**config.mk**
```make
export PLATFORM = asap7
export DESIGN_NAME = flit_sender
export DESIGN_NICKNAME = d
export VERILOG_FILES = /design/src/rtl/flit_sender.sv
export SDC_FILE = /design/constraint.sdc
export NUM_CORES = 1
export LEC_CHECK = 0
export BUFFER_PORTS_ARGS = -buffer_cell BUFx3_ASAP7_75t_R
export CAP_MARGIN = 30
export CORE_MARGIN = 1.2
export CORE_UTILIZATION = 51
export CORNER = WC
export DETAILED_ROUTE_END_ITERATION = 16
export PLACE_DENSITY = 0.73
export SKIP_LAST_GASP = 1
export SYNTH_ARGS = -nofsm -noshare
export SYNTH_HDL_FRONTEND = slang
export SYNTH_SLANG_ARGS = --single-unit
```
**constraint.sdc**
```tcl
# times in ps, capacitances in fF
create_clock -name i_clk -period 1100 [get_ports i_clk]
set_input_delay 330 -clock i_clk [delete_from_list [all_inputs] [get_ports i_clk]]
set_output_delay 330 -clock i_clk [all_outputs]
set_load 2 [all_outputs]
```
**src/rtl/flit_sender.sv**
```systemverilog
// Link transmitter: drains a source FIFO packet by packet (header, size, payload)
// under credit flow control. Optional stall counter: define FLIT_SENDER_STALL_CNT_EN.
`ifndef TAM_FLIT
`define TAM_FLIT 16
`endif
`ifndef TAM_BUFFER
`define TAM_BUFFER 8
`endif

module flit_sender #(
  parameter int WIDTH = `TAM_FLIT,
  parameter int DEPTH = `TAM_BUFFER
) (
  input  logic                   i_clk,
  input  logic                   i_rst,
  input  logic [WIDTH-1:0]       i_head,
  input  logic [$clog2(DEPTH):0] i_counter,
  output logic                   o_pull,
  output logic                   o_tx,
  output logic [WIDTH-1:0]       o_data,
  input  logic                   i_credit,
  output logic                   o_busy,
  output logic                   o_packet_done
`ifdef FLIT_SENDER_STALL_CNT_EN
  ,
  output logic [15:0]            o_stall_cnt
`endif
);

  typedef enum logic [1:0] {S_HEADER, S_SIZE, S_PAYLOAD} state_t;

  state_t           state, state_next;
  logic [WIDTH-1:0] remaining, remaining_next;
  logic             last, last_next;
  logic             xfer;

  assign xfer = o_tx && i_credit;

  always_ff @(posedge i_clk) begin
    if (!i_rst) begin
      state     <= S_HEADER;
      remaining <= '0;
    end else begin
      state     <= state_next;
      remaining <= remaining_next;
    end
  end

  // The FSM names the flit about to be loaded, so it only moves on a pull.
  always_comb begin
    state_next     = state;
    remaining_next = remaining;
    last_next      = 1'b0;
    if (o_pull) begin
      case (state)
        S_HEADER: state_next = S_SIZE;
        S_SIZE: begin
          remaining_next = i_head;
          if (i_head == '0) begin
            last_next  = 1'b1;
            state_next = S_HEADER;
          end else begin
            state_next = S_PAYLOAD;
          end
        end
        S_PAYLOAD: begin
          remaining_next = remaining - WIDTH'(1);
          if (remaining == WIDTH'(1)) begin
            last_next  = 1'b1;
            state_next = S_HEADER;
          end
        end
        default: state_next = S_HEADER;
      endcase
    end
  end

  always_comb begin
    o_pull = i_rst && (i_counter != '0) && (!o_tx || i_credit);
    o_busy = (state != S_HEADER) || o_tx;
  end

  always_ff @(posedge i_clk) begin
    if (!i_rst) begin
      o_tx          <= 1'b0;
      o_data        <= '0;
      last          <= 1'b0;
      o_packet_done <= 1'b0;
    end else begin
      if (o_pull) begin
        o_tx   <= 1'b1;
        o_data <= i_head;
        last   <= last_next;
      end else if (xfer) begin
        o_tx <= 1'b0;
      end
      o_packet_done <= xfer && last;
    end
  end

`ifdef FLIT_SENDER_STALL_CNT_EN
  always_ff @(posedge i_clk) begin
    if (!i_rst)
      o_stall_cnt <= '0;
    else if (o_tx && !i_credit && (o_stall_cnt != '1))
      o_stall_cnt <= o_stall_cnt + 16'd1;
  end
`endif

endmodule
```
### After elaboration in Yosys (flattened, before gate mapping)

Cells that the tools add are included.

| storage, ports and cells | value |
|---|---|
| output and inout port bits | 20 |
| word-level logic and storage cells | 35 |
| bits in registers | 37 |
| input bits | 23 |

| operators by class | value |
|---|---|
| mux-type cells | 9 |
| equality and inequality tests | 4 |
| reduce and logical (&&, ||, !) cells | 15 |
| $add $sub $neg | 1 |

Operators by type and width:

| operator | count |
|---|---|
| one-hot mux 16 bit (2 select lines) | 1 |
| == test 16 x 1 -> 1 bit, second input constant | 1 |
| logical NOT 16 bit | 1 |
| subtractor 16 x 1 -> 16 bit, second input constant | 1 |
| one-hot mux 2 bit (3 select lines) | 1 |
| nonzero test 2 bit | 3 |
| logical AND 1 bit | 4 |
| 2-to-1 mux 1 bit | 4 |
| 2-to-1 mux 2 bit | 2 |
| AND reduction 2 bit | 2 |
| nonzero test 4 bit | 1 |
| == test 2 x 1 -> 1 bit, second input constant | 1 |
| == test 2 bit, second input constant | 1 |
| logical NOT 2 bit | 1 |
| logical OR 1 bit | 2 |
| inequality test 2 bit, second input constant | 1 |
| one-hot mux 1 bit (2 select lines) | 1 |
| logical NOT 1 bit | 1 |

### Logic depth before layout (Yosys ltp)

Gate-level depths: netlist (run 1).

| logic depth | value |
|---|---|
| depth after elaboration | 4 |
| mapped depth | 7 |
| mapped depth without buffers | 6 |

### Worst setup path after synthesis (run 1)

Ideal clock, no wire load.

| timing path | value |
|---|---|
| kind | input -> output |
| start point | input port i_counter[1] |
| end point | output port o_pull |
| data required time | 770.0 ps |
| arrival time | 554.4 ps |
| path buffers | 2 |
| slack | 215.6 ps |
| cell stages on the path | 5 |
| path through | OR4x1 > NAND2x2 > INVx3 > BUFx2 > BUFx3 |

| on the way | value |
|---|---|
| longest elaborated chain between the ends | 3 |

Ends and longest elaborated chain:

| item | RTL line | text |
|---|---|---|
| start: declaration | 17 | `input logic [$clog2(DEPTH):0] i_counter,` |
| nonzero test 4 bit | 79 | `o_pull = i_rst && (i_counter != '0) && (!o_tx \|\| i_credit);` |
| logical AND 1 bit (2 in a row) | 79 |  |
| end: declaration | 18 | `output logic o_pull,` |

No other way between the ends.

### Worst setup path after layout (run 1)

| timing path | value |
|---|---|
| start point | input port i_rst |
| end point | output port o_pull |

| on the way | value |
|---|---|
| longest elaborated chain between the ends | 2 |

Ends and longest elaborated chain:

| item | RTL line | text |
|---|---|---|
| start: declaration | 15 | `input logic i_rst,` |
| logical AND 1 bit (2 in a row) | 79 |  |

No other way between the ends.

==> results of run 1 <==
[Yosys cell counts]
cell type	instances	share of area
AND2x2	13	0.037
AND3x1	26	0.075
AND3x4	1	0.0067
AND4x1	14	0.047
AND5x1	4	0.015
AND5x2	1	0.0096
AO21x1	32	0.092
AO32x1	5	0.019
AOI21x1	1	0.0038
AOI221x1	1	0.0067
BUFx2	15	0.036
BUFx3	5	0.014
BUFx6f	4	0.019
DFFHQNx1	37	0.36
INVx1	36	0.052
INVx3	1	0.0024
NAND2x1	9	0.026
NAND2x2	2	0.0096
NOR2x1	9	0.026
OA211x2	8	0.031
OA21x2	19	0.064
OA22x2	1	0.0048
OAI21x1	3	0.012
OR3x1	1	0.0029
OR4x1	3	0.010
OR5x1	3	0.012
XNOR2x1	1	0.0058
XOR2x2	1	0.0053
[layout make-up]
cell class	count	area (sq um)
multi-input cells	158	15.8
well taps	56	1.63
clock buffers	7	0.554
fillers	342	23.7
flip-flops and latches	37	10.8
inverters	37	1.65
repair buffers	43	3.75
clock inverters	1	0.0729
[how the worst max path moves through the flow]
stage | cells past startpoint | end | from
6_report | 5 | o_pull | i_rst
5_1_grt | 5 | o_pull | i_rst
2_1_floorplan | 5 | o_pull | i_counter[1]
4_1_cts | 5 | o_pull | i_rst
3_3_place_gp | 5 | o_pull | i_rst
3_5_place_dp | 5 | o_pull | i_rst
[cells by family (layout without fill, tap and decap cells)]
logic type,count (synthesis),after routing,share of synthesized area
buffers and inverters,61,88,0.124
and+or+nand+nor,86,86,0.277
xor gates and xnor gates,2,2,0.0110
DFF,37,37,0.355
AOI/OAI and AO/OA,70,70,0.233
[state kept, by name (all words and copies together) (netlist names)]
signal         flops
o_data            16
remaining         16
state              2
last               1
o_packet_done      1
o_tx               1
[routing by layer]
layer	GRT usage	vias to the layer above	part of all wire
M7	0	-	0
M5	0.0201	0	0.031
M3	0.142	132	0.45
M1	-	934	-
M2	0.171	1240	0.43
M6	0	0	0
M4	0.0266	26	0.094
[power by group]
group	switching [uW]	total, uW	internal, uW
clock network	10.5	16.4	5.92
logic	16.4	34.9	18.3
registers	3.49	39.8	36.2
total	30.3	91.1	60.3
[worst max-delay path, stage by stage]
cell	delay (ps)
BUFx3	60
OA21x2	54
NAND2x2	67
INVx3	24
BUFx3	35
[stage by stage]
step | hold WS (ps) | power, uW | util | std cells | setup slack, ps
floorplan | 85.6 | 72.1 | - | 256 | 216
global placement | 88.5 | 75.7 | 0.580 | 331 | 202
detailed placement | 88.1 | 75.8 | 0.580 | 331 | 200
CTS | 87.6 | 91.1 | 0.591 | 339 | 200
global route | 91.5 | 93.9 | 0.591 | 339 | 188
finish | 88.1 | 91.1 | 0.591 | 339 | 197
==> results.md, run 1 <==
- CTS max path bufs: 2
- Tmin final: 903 ps
- Synth Net Count: 279
- Nets@finish: 305
- Final Max Tran Viols: 0
- Maxcap violations: 0
- Row count: 28
- First-pass GRT wire length: 980 microns
- Most frequent cells in the layout: BUFx3 (42), DFFHQNx1 (37), INVx1 (36)
- Postcts setup bufs: 0
- Cts bufs inserted: 5
- R2r endpoint: remaining[5]
- CP Launch Type: input port
- R2R setup slack: 589 ps
- Commonest non-fill, non-tap cell in the layout: BUFx3
- Largest net degree at the start of global routing: 39
- Placer Congestion: 0.529
- Mean post-synth cell area: 0.119 sq um
- Worst Max-Slew Pin Slew: 258 ps
- M4 WL: 57 microns
- Root Driver: BUFx2
- Clock Skew: 8.13 ps
- Dpl hpwl: 443 microns
- Number of global-route vias before repair: 2165
- Fin Setup TNS: 0 ps
- DR pass1 iterations: 3
- Worst EP required: 770 ps
- Skew-Pair Late Insertion Delay: 80 ps
- Post-synthesis register bit count: 37
- Die Y: 10.1 microns
- Final setup viols: 0
- Worst R2R Path Depth: 7
- WHS Path Cells: 2
- PortBufs: 42
- Final-report hold violation count: 0
- M2 wire length: 259 microns
- Final worst-path cycle share: 0.821
- Grt total ovfl: 0
- Vias per std cell: 6.88
- Core Box Area: 58.0 sq um
- Power Dens Cells: 2660 nW/um^2
- Post-synthesis sequential area ratio: 0.355
- Clk sinks: 37
- Overall Global Routing Usage: 0.0741
- Hold Crit Endpoint: o_packet_done
- Synth Warn #: 1
- Post-DRT Antenna Nets: 0
- Post_cts resized: 0
- Clock tree from TritonCTS: done
- Final Cell Area: 34.3 sq um
- Reg2reg start: o_tx
- Layout area overhead: 12.8%
- Die Width: 10.1 microns
- Share of cells above drive strength 1: 0.346
- CTS clk-pin slew, worst paths: 55 ps
- Max-slew headroom: 0.193
- DP Area: 33.6 sq um
- Leak: 0.422 uW
- Via count: 2332
- Syn Inst Count: 256
- Die area: 102 sq um
- Initial Utilization: 0.524
- Ports: 43
- Max Clk Rate: 1110 MHz
- Outcome: complete, no violations
- Final Routed Wirelength: 608 microns
- Hold buffer count at CTS: 0
- Min-delay src: last
- M3 wire length: 271 microns
- Peak supply drop: 0.000588 V
- RSZ-0062 raised after global routing: false
- WL per Instance: 1.79 microns
- First DRT Iteration DRCs: 37
- Tightest Hold Check Type: register to register
- Netlist cell types: 28
- Crit. End Element: output pin
- N_diodes: 0
- Max H-tree Level: 2
- Crit-path max FO: 38
- DRC violations left: 0
- Worst path arrival time: 573 ps
- Mapped Area: 30.4 sq um
- Crit Path Class: input port to output pin
(Power assumes the default switching activity.)
==> run 2, diff against run 1 <==
Clock period 1100 ps to 940 ps, I/O delays scaled along.
==> run 2 against run 1 <==
Compared with the run above: via count is 0.90% higher; cell area hardly changed; register-to-register slack worse by 160 ps; routed wire length is 0.33% higher; worst setup slack worse by 61 ps; combinational power is 17% higher; die area stayed put; flip-flop and latch count stayed put; critical path depth stayed put; utilization hardly changed; global-route usage is 0.082 points higher; highest routed layer unchanged.
==> results.md, run 2 (same netlist as run 1, synthesis figures left out) <==
- Cts bufs inserted: 5 (unchanged)
- CTS max path bufs: 2 (unchanged)
- Max H-tree Level: 2 (unchanged)
- Psw: 35.4 uW (+17%)
- Via count: 2353 (+0.90%)
- Power Dens Cells: 3140 nW/um^2 (+18%)
- Placer Congestion: 0.530 (+0.28%)
- CTS clk-pin slew, worst paths: 53 ps (-2 ps)
- Sequential Power Share: 0.432 (-0.004)
- Vias per std cell: 6.96 (+1.2%)
- Number of global-route vias before repair: 2114 (-2.4%)
- Crit path max-delay family: buffers and inverters
- CP Launch Type: input port
- Crit Path Class: input port to output pin
- Clk sinks: 37 (unchanged)
- Final Util: 0.591 (about the same)
- Row count: 28 (unchanged)
- Area of the multi-input gates: 15.8 sq um (unchanged)
- Ports: 43 (unchanged)
- WL per Instance: 1.80 microns (+0.63%)
- Layout area overhead: 12.9% (about the same)
- Grt total ovfl: 0 (unchanged)
- Final Routed Wirelength: 610 microns (+0.33%)
- Final setup viols: 0 (unchanged)
- Skew-Pair Late Insertion Delay: 80 ps (about the same)
- Post_cts resized: 0 (unchanged)
- CP Cell Sequence: BUFx3 > OA21x2 > NAND2x2 > INVx3 > BUFx3
- Combinational share of power: 0.381 (-0.002)
- Dpl hpwl: 449 microns (+1.2%)
- First DRT Iteration DRCs: 56 (+51%)
- Tmin final: 803 ps
- Max Clk Rate: 1240 MHz
- Fillers: 343 (+0.29%)
- CP max stage delay: 66 ps (about the same)
- Worst path arrival time: 521 ps (-51 ps)
- M4 WL: 67 microns (+18%)
- Die area: 102 sq um (unchanged)
- Commonest non-fill, non-tap cell in the layout: BUFx3
- First-pass GRT wire length: 980 microns (unchanged)
- Core Box Area: 58.0 sq um (unchanged)
- FF+latch area: 10.8 sq um (unchanged)
- Hold buffer count at CTS: 0 (unchanged)
- Total Power: 108 uW (+18%)
- Cell Int Power: 71.8 uW (+19%)
- Final Max Tran Viols: 0 (unchanged)
- M3 wire length: 274 microns (+1.1%)
- Overall Global Routing Usage: 0.0749 (+0.000823)
- Outcome: complete, no violations
- Post-DRT Antenna Nets: 0 (unchanged)
- Critical path buffers and inverters: 3 (unchanged)
- Initial Utilization: 0.524 (unchanged)
- Clock share of power: 0.187 (+0.007)
- Clock Skew: 8.64 ps (+0.513 ps)
- DRC violations left: 0 (unchanged)
- Crit. End Element: output pin
- Most frequent cells in the layout: BUFx3 (42), DFFHQNx1 (37), INVx1 (36)
- Fin Setup TNS: 0 ps (unchanged)
- Switching Share: 0.329 (-0.00403)
- Crit-path slowest cell: NAND2x2
- Worst Max-Slew Pin Slew: 259 ps (+1.16 ps)
- Peak supply drop: 0.000764 V (+30%)
- Max-slew headroom: 0.190 (-0.00363)
- Tightest Hold Check Type: register to register
- Top cell by count, worst path: BUFx3
- PortBufs: 42 (unchanged)
- Final worst-path cycle share: 0.855
- Clock tree from TritonCTS: done
- Postcts setup bufs: 0 (unchanged)
- Maxcap violations: 0 (unchanged)
- Root Driver: BUFx2
- Die Width: 10.1 microns (unchanged)
- Largest net degree at the start of global routing: 39 (unchanged)
- M2 wire length: 248 microns (-4.2%)
- Crit-path max FO: 38 (unchanged)
- N_diodes: 0 (unchanged)
- Nets@finish: 305 (unchanged)
- RSZ-0062 raised after global routing: false
- Die Y: 10.1 microns (unchanged)
- Worst EP required: 658 ps (-112 ps)
- Final-report hold violation count: 0 (unchanged)
- Share of cells above drive strength 1: 0.344 (-0.00232)
- Leak: 0.424 uW (+0.34%)
- Biggest regs: o_data (16), remaining (16), state (2)
- DR pass1 iterations: 3 (unchanged)
-- run 2: cell types whose count changed in the layout (fill, tap and decap cells not counted), sizes merged --
cell / change
BUF: -1
-- run 2: worst paths after layout --
kind	start	slack, ps	to	cells after the start
worst max-delay path	i_rst	137	o_pull	5
worst min-delay path	last	89	o_packet_done	2
worst max register to register	o_tx	432	remaining[5]	7
worst min register to register	last	89	o_packet_done	2
-- run 2: worst register-to-register path: cells and delay by family (launching register included) --
family / cells / stage delay, ps
AO/OA/AOI/OAI: 3 / 131
AND/OR/NAND/NOR: 2 / 145
buffers and inverters: 2 / 103
flip-flops: 1 / 108
-- run 2: stage by stage --
| step | instance area [sq um] | setup WS, ps | hold WS, ps | instances |
|---|---|---|---|---|
| 4_1_cts | 34.3 | 136 | 89.2 | 338 |
| 3_5_place_dp | 33.6 | 136 | 89.6 | 331 |
| 2_1_floorplan | 30.4 | 152 | 85.6 | 256 |
| 5_1_grt | 34.3 | 126 | 92.9 | 338 |
| 3_3_place_gp | 33.6 | 138 | 88.5 | 331 |
| 6_report | 34.3 | 137 | 89.1 | 338 |
-- run 2: layout make-up --
| cell class | instances | area share |
|---|---|---|
| Clock buffer | 6 | 0.0166 |
| Clock inverter | 1 | 0.00213 |
| Inverter | 37 | 0.0481 |
| Multi-Input combinational cell | 158 | 0.462 |
| Sequential cell | 37 | 0.315 |
| Tap cell | 56 | 0.0476 |
| Timing Repair Buffer | 43 | 0.109 |
-- run 2: power by group through the flow --
stage / clock network (uW) / registers, uW / logic, uW
global route: 21.3 / 46.8 / 43.0
finish: 20.2 / 46.5 / 41.0
detailed placement: 0 / 48.0 / 40.7
CTS: 20.3 / 46.4 / 40.9
global placement: 0 / 48.0 / 40.6
floorplan: 0 / 47.0 / 37.3
-- run 2: metal layers --
metal | share of wire | GRT usage | vias up
M7 | 0 | 0 | -
M6 | 0 | 0 | 0
M5 | 0.033 | 0.0214 | 0
M4 | 0.11 | 0.0246 | 27
M3 | 0.45 | 0.140 | 162
M2 | 0.41 | 0.178 | 1232
M1 | - | - | 932
==> run 3, diff against run 2 <==
Settings changed: CTS_CLUSTER_SIZE from default to 16, MAX_ROUTING_LAYER from default to M5, PLACE_DENSITY 0.73 to 0.75.
==> run 3 against run 2 <==
Compared with the run above: via count fell by 4.0%; sequential power barely moved; global-route usage rose by 2.0 points; routed wire length fell by 1.5%; utilization fell by 0.13 points; fmax fell by 0.23%; non-clock buffer count did not move; worst setup slack got worse by 1.8 ps; sequential share of layout area rose by 0.067 points; cell area fell by 0.21%; critical path type unchanged; largest power group unchanged; highest routed layer unchanged.
==> results.md, run 3 (same netlist as run 1, synthesis figures left out) <==
- Outcome: complete, no violations
- R2R setup slack: 434 ps (+2 ps)
- Worst EP required: 658 ps (about the same)
- FF+latch area: 10.8 sq um (unchanged)
- CP Launch Type: input port
- DRC violations left: 0 (unchanged)
- Overall Global Routing Usage: 0.0948 (+0.0199)
- Die area: 102 sq um (unchanged)
- Clock tree from TritonCTS: done
- RSZ-0062 raised after global routing: false
- Final worst-path cycle share: 0.857 (+0.00195)
- Worst Max-Slew Pin Slew: 250 ps (-9.42 ps)
- Power Dens Cells: 3110 nW/um^2 (-1.1%)
- Max-slew headroom: 0.219 (+0.0294)
- Clock share of power: 0.179 (-0.008)
- Tmin final: 805 ps (+1.84 ps)
- R2r endpoint: remaining[3]
- CTS clk-pin slew, worst paths: 48 ps (-5 ps)
- Peak supply drop: 0.000796 V (+4.1%)
- Post-route insts no fill: 337 (-0.30%)
- Final Max Tran Viols: 0 (unchanged)
- Cts bufs inserted: 5 (unchanged)
- Crit-path max FO: 38 (unchanged)
- Combinational share of power: 0.384 (+0.003)
- Skew-Pair Late Insertion Delay: 78 ps (-2 ps)
- Nets@finish: 305 (unchanged)
- Leak: 0.422 uW (-0.25%)
- CTS max path bufs: 2 (unchanged)
- Biggest regs: o_data (16), remaining (16), state (2)
- Worst path arrival time: 523 ps (+2 ps)
- Layout area overhead: 12.6%
- Fillers: 324 (-5.5%)
- Hold buffer count at CTS: 0 (unchanged)
- M3 wire length: 270 microns (-1.5%)
- Root Driver: BUFx2
- Clk sinks: 37 (unchanged)
- Largest net degree at the start of global routing: 39 (unchanged)
- Cell Int Power: 71.4 uW (-0.51%)
- CP max stage delay: 66 ps (about the same)
- Dpl hpwl: 444 microns (-1.2%)
- Hold Crit Endpoint: o_packet_done
- Post_cts resized: 0 (unchanged)
- Placer Congestion: 0.573 (+8.1%)
- Area of the multi-input gates: 15.8 sq um (unchanged)
- Initial Utilization: 0.524 (unchanged)
- Commonest non-fill, non-tap cell in the layout: BUFx3
- Top cell by count, worst path: BUFx3
- N_diodes: 0 (unchanged)
- Core Box Area: 58.0 sq um (unchanged)
- Final setup viols: 0 (unchanged)
- Post-DRT Antenna Nets: 0 (unchanged)
- Share of cells above drive strength 1: 0.342 (-0.00233)
- Crit Path Class: input port to output pin
- Final Cell Area: 34.2 sq um (-0.21%)
- Ports: 43 (unchanged)
- Min-delay src: last
- Max Clk Rate: 1240 MHz (-0.23%)
- First-pass GRT wire length: 964 microns (-1.6%)
- Tightest Hold Check Type: register to register
- Psw: 34.4 uW (-2.9%)
- Worst R2R Path Depth: 7 (unchanged)
- PortBufs: 42 (unchanged)
- Reg2reg start: o_tx
- Final-report hold violation count: 0 (unchanged)
- WHS Path Cells: 2 (unchanged)
- M2 wire length: 265 microns (+6.9%)
- Max H-tree Level: 2 (unchanged)
- Grt total ovfl: 0 (unchanged)
- CP Cell Sequence: BUFx3 > OA21x2 > NAND2x2 > INVx3 > BUFx3
- Cells after DPL: 331 (unchanged)
- Sequential Power Share: 0.437 (+0.005)
- Die Y: 10.1 microns (unchanged)
- Postcts setup bufs: 0 (unchanged)
- Crit-path slowest cell: NAND2x2
- Final Routed Wirelength: 601 microns (-1.5%)
- Switching Share: 0.324 (-0.00544)
- Most frequent cells in the layout: BUFx3 (42), DFFHQNx1 (37), INVx1 (36)
- Clock Skew: 7.56 ps (-1.08 ps)
- Total Power: 106 uW (-1.3%)
- Row count: 28 (unchanged)
- Vias per std cell: 6.70 (-3.8%)
- Number of global-route vias before repair: 2101 (-0.61%)
- Crit. End Element: output pin
- Maxcap violations: 0 (unchanged)
- DP Area: 33.6 sq um (unchanged)
- M4 WL: 41 microns (-39%)
- Via count: 2258 (-4.0%)
- Die Width: 10.1 microns (unchanged)
- WL per Instance: 1.78 microns (-1.2%)
- DR pass1 iterations: 3 (unchanged)
- First DRT Iteration DRCs: 31 (-45%)
- Fin Setup TNS: 0 ps (unchanged)
==> run 3: cell types whose count changed in the layout (fill, tap and decap cells not counted), sizes merged <==
cell	previous run	this run
INV	38	37
==> run 3: power groups by stage <==
stage               clock (uW)  sequential (uW)  combinational, uW
floorplan                    0             47.0               37.3
global placement             0             48.0               40.5
detailed placement           0             47.9               40.6
CTS                       19.3             46.4               40.8
global route              20.4             46.7               42.8
finish                    19.1             46.4               40.8
==> run 3: cell type report <==
class | count | share of cell area
multi-input combinational | 158 | 0.462
timing repair buffer | 43 | 0.110
clock buffer | 6 | 0.0166
tap | 56 | 0.0477
inverter | 37 | 0.0482
sequential | 37 | 0.315
==> run 3: how the worst max path moves through the flow <==
stage / slack [ps] / end / start / cells after the start
global route: 119 / o_pull / i_rst / 5
floorplan: 152 / o_pull / i_counter[1] / 5
finish: 135 / o_pull / i_rst / 5
detailed placement: 133 / o_pull / i_rst / 5
global placement: 138 / o_pull / i_rst / 5
CTS: 133 / o_pull / i_rst / 5
==> run 3: stage by stage <==
| step | setup WS (ps) | hold slack [ps] | util |
|---|---|---|---|
| global route | 119 | 92.8 | 0.590 |
| finish | 135 | 91.3 | 0.590 |
| CTS | 133 | 90.0 | 0.590 |
| global placement | 138 | 88.4 | 0.580 |
| detailed placement | 133 | 90.2 | 0.580 |
| floorplan | 152 | 85.6 | - |
==> run 3: worst max-delay path, delay by kind of cell <==
family                 cells  cell delay (ps)
AO/OA/AOI/OAI              1               53
buffers and inverters      3              117
AND/OR/NAND/NOR            1               66
==> run 3: routing by layer <==
| layer | vias up | track usage | part of all wire |
|---|---|---|---|
| M7 | - | - | 0 |
| M6 | 0 | - | 0 |
| M5 | 0 | 0.0184 | 0.040 |
| M4 | 24 | 0.0234 | 0.068 |
| M3 | 111 | 0.140 | 0.45 |
| M2 | 1192 | 0.172 | 0.44 |
| M1 | 931 | - | - |
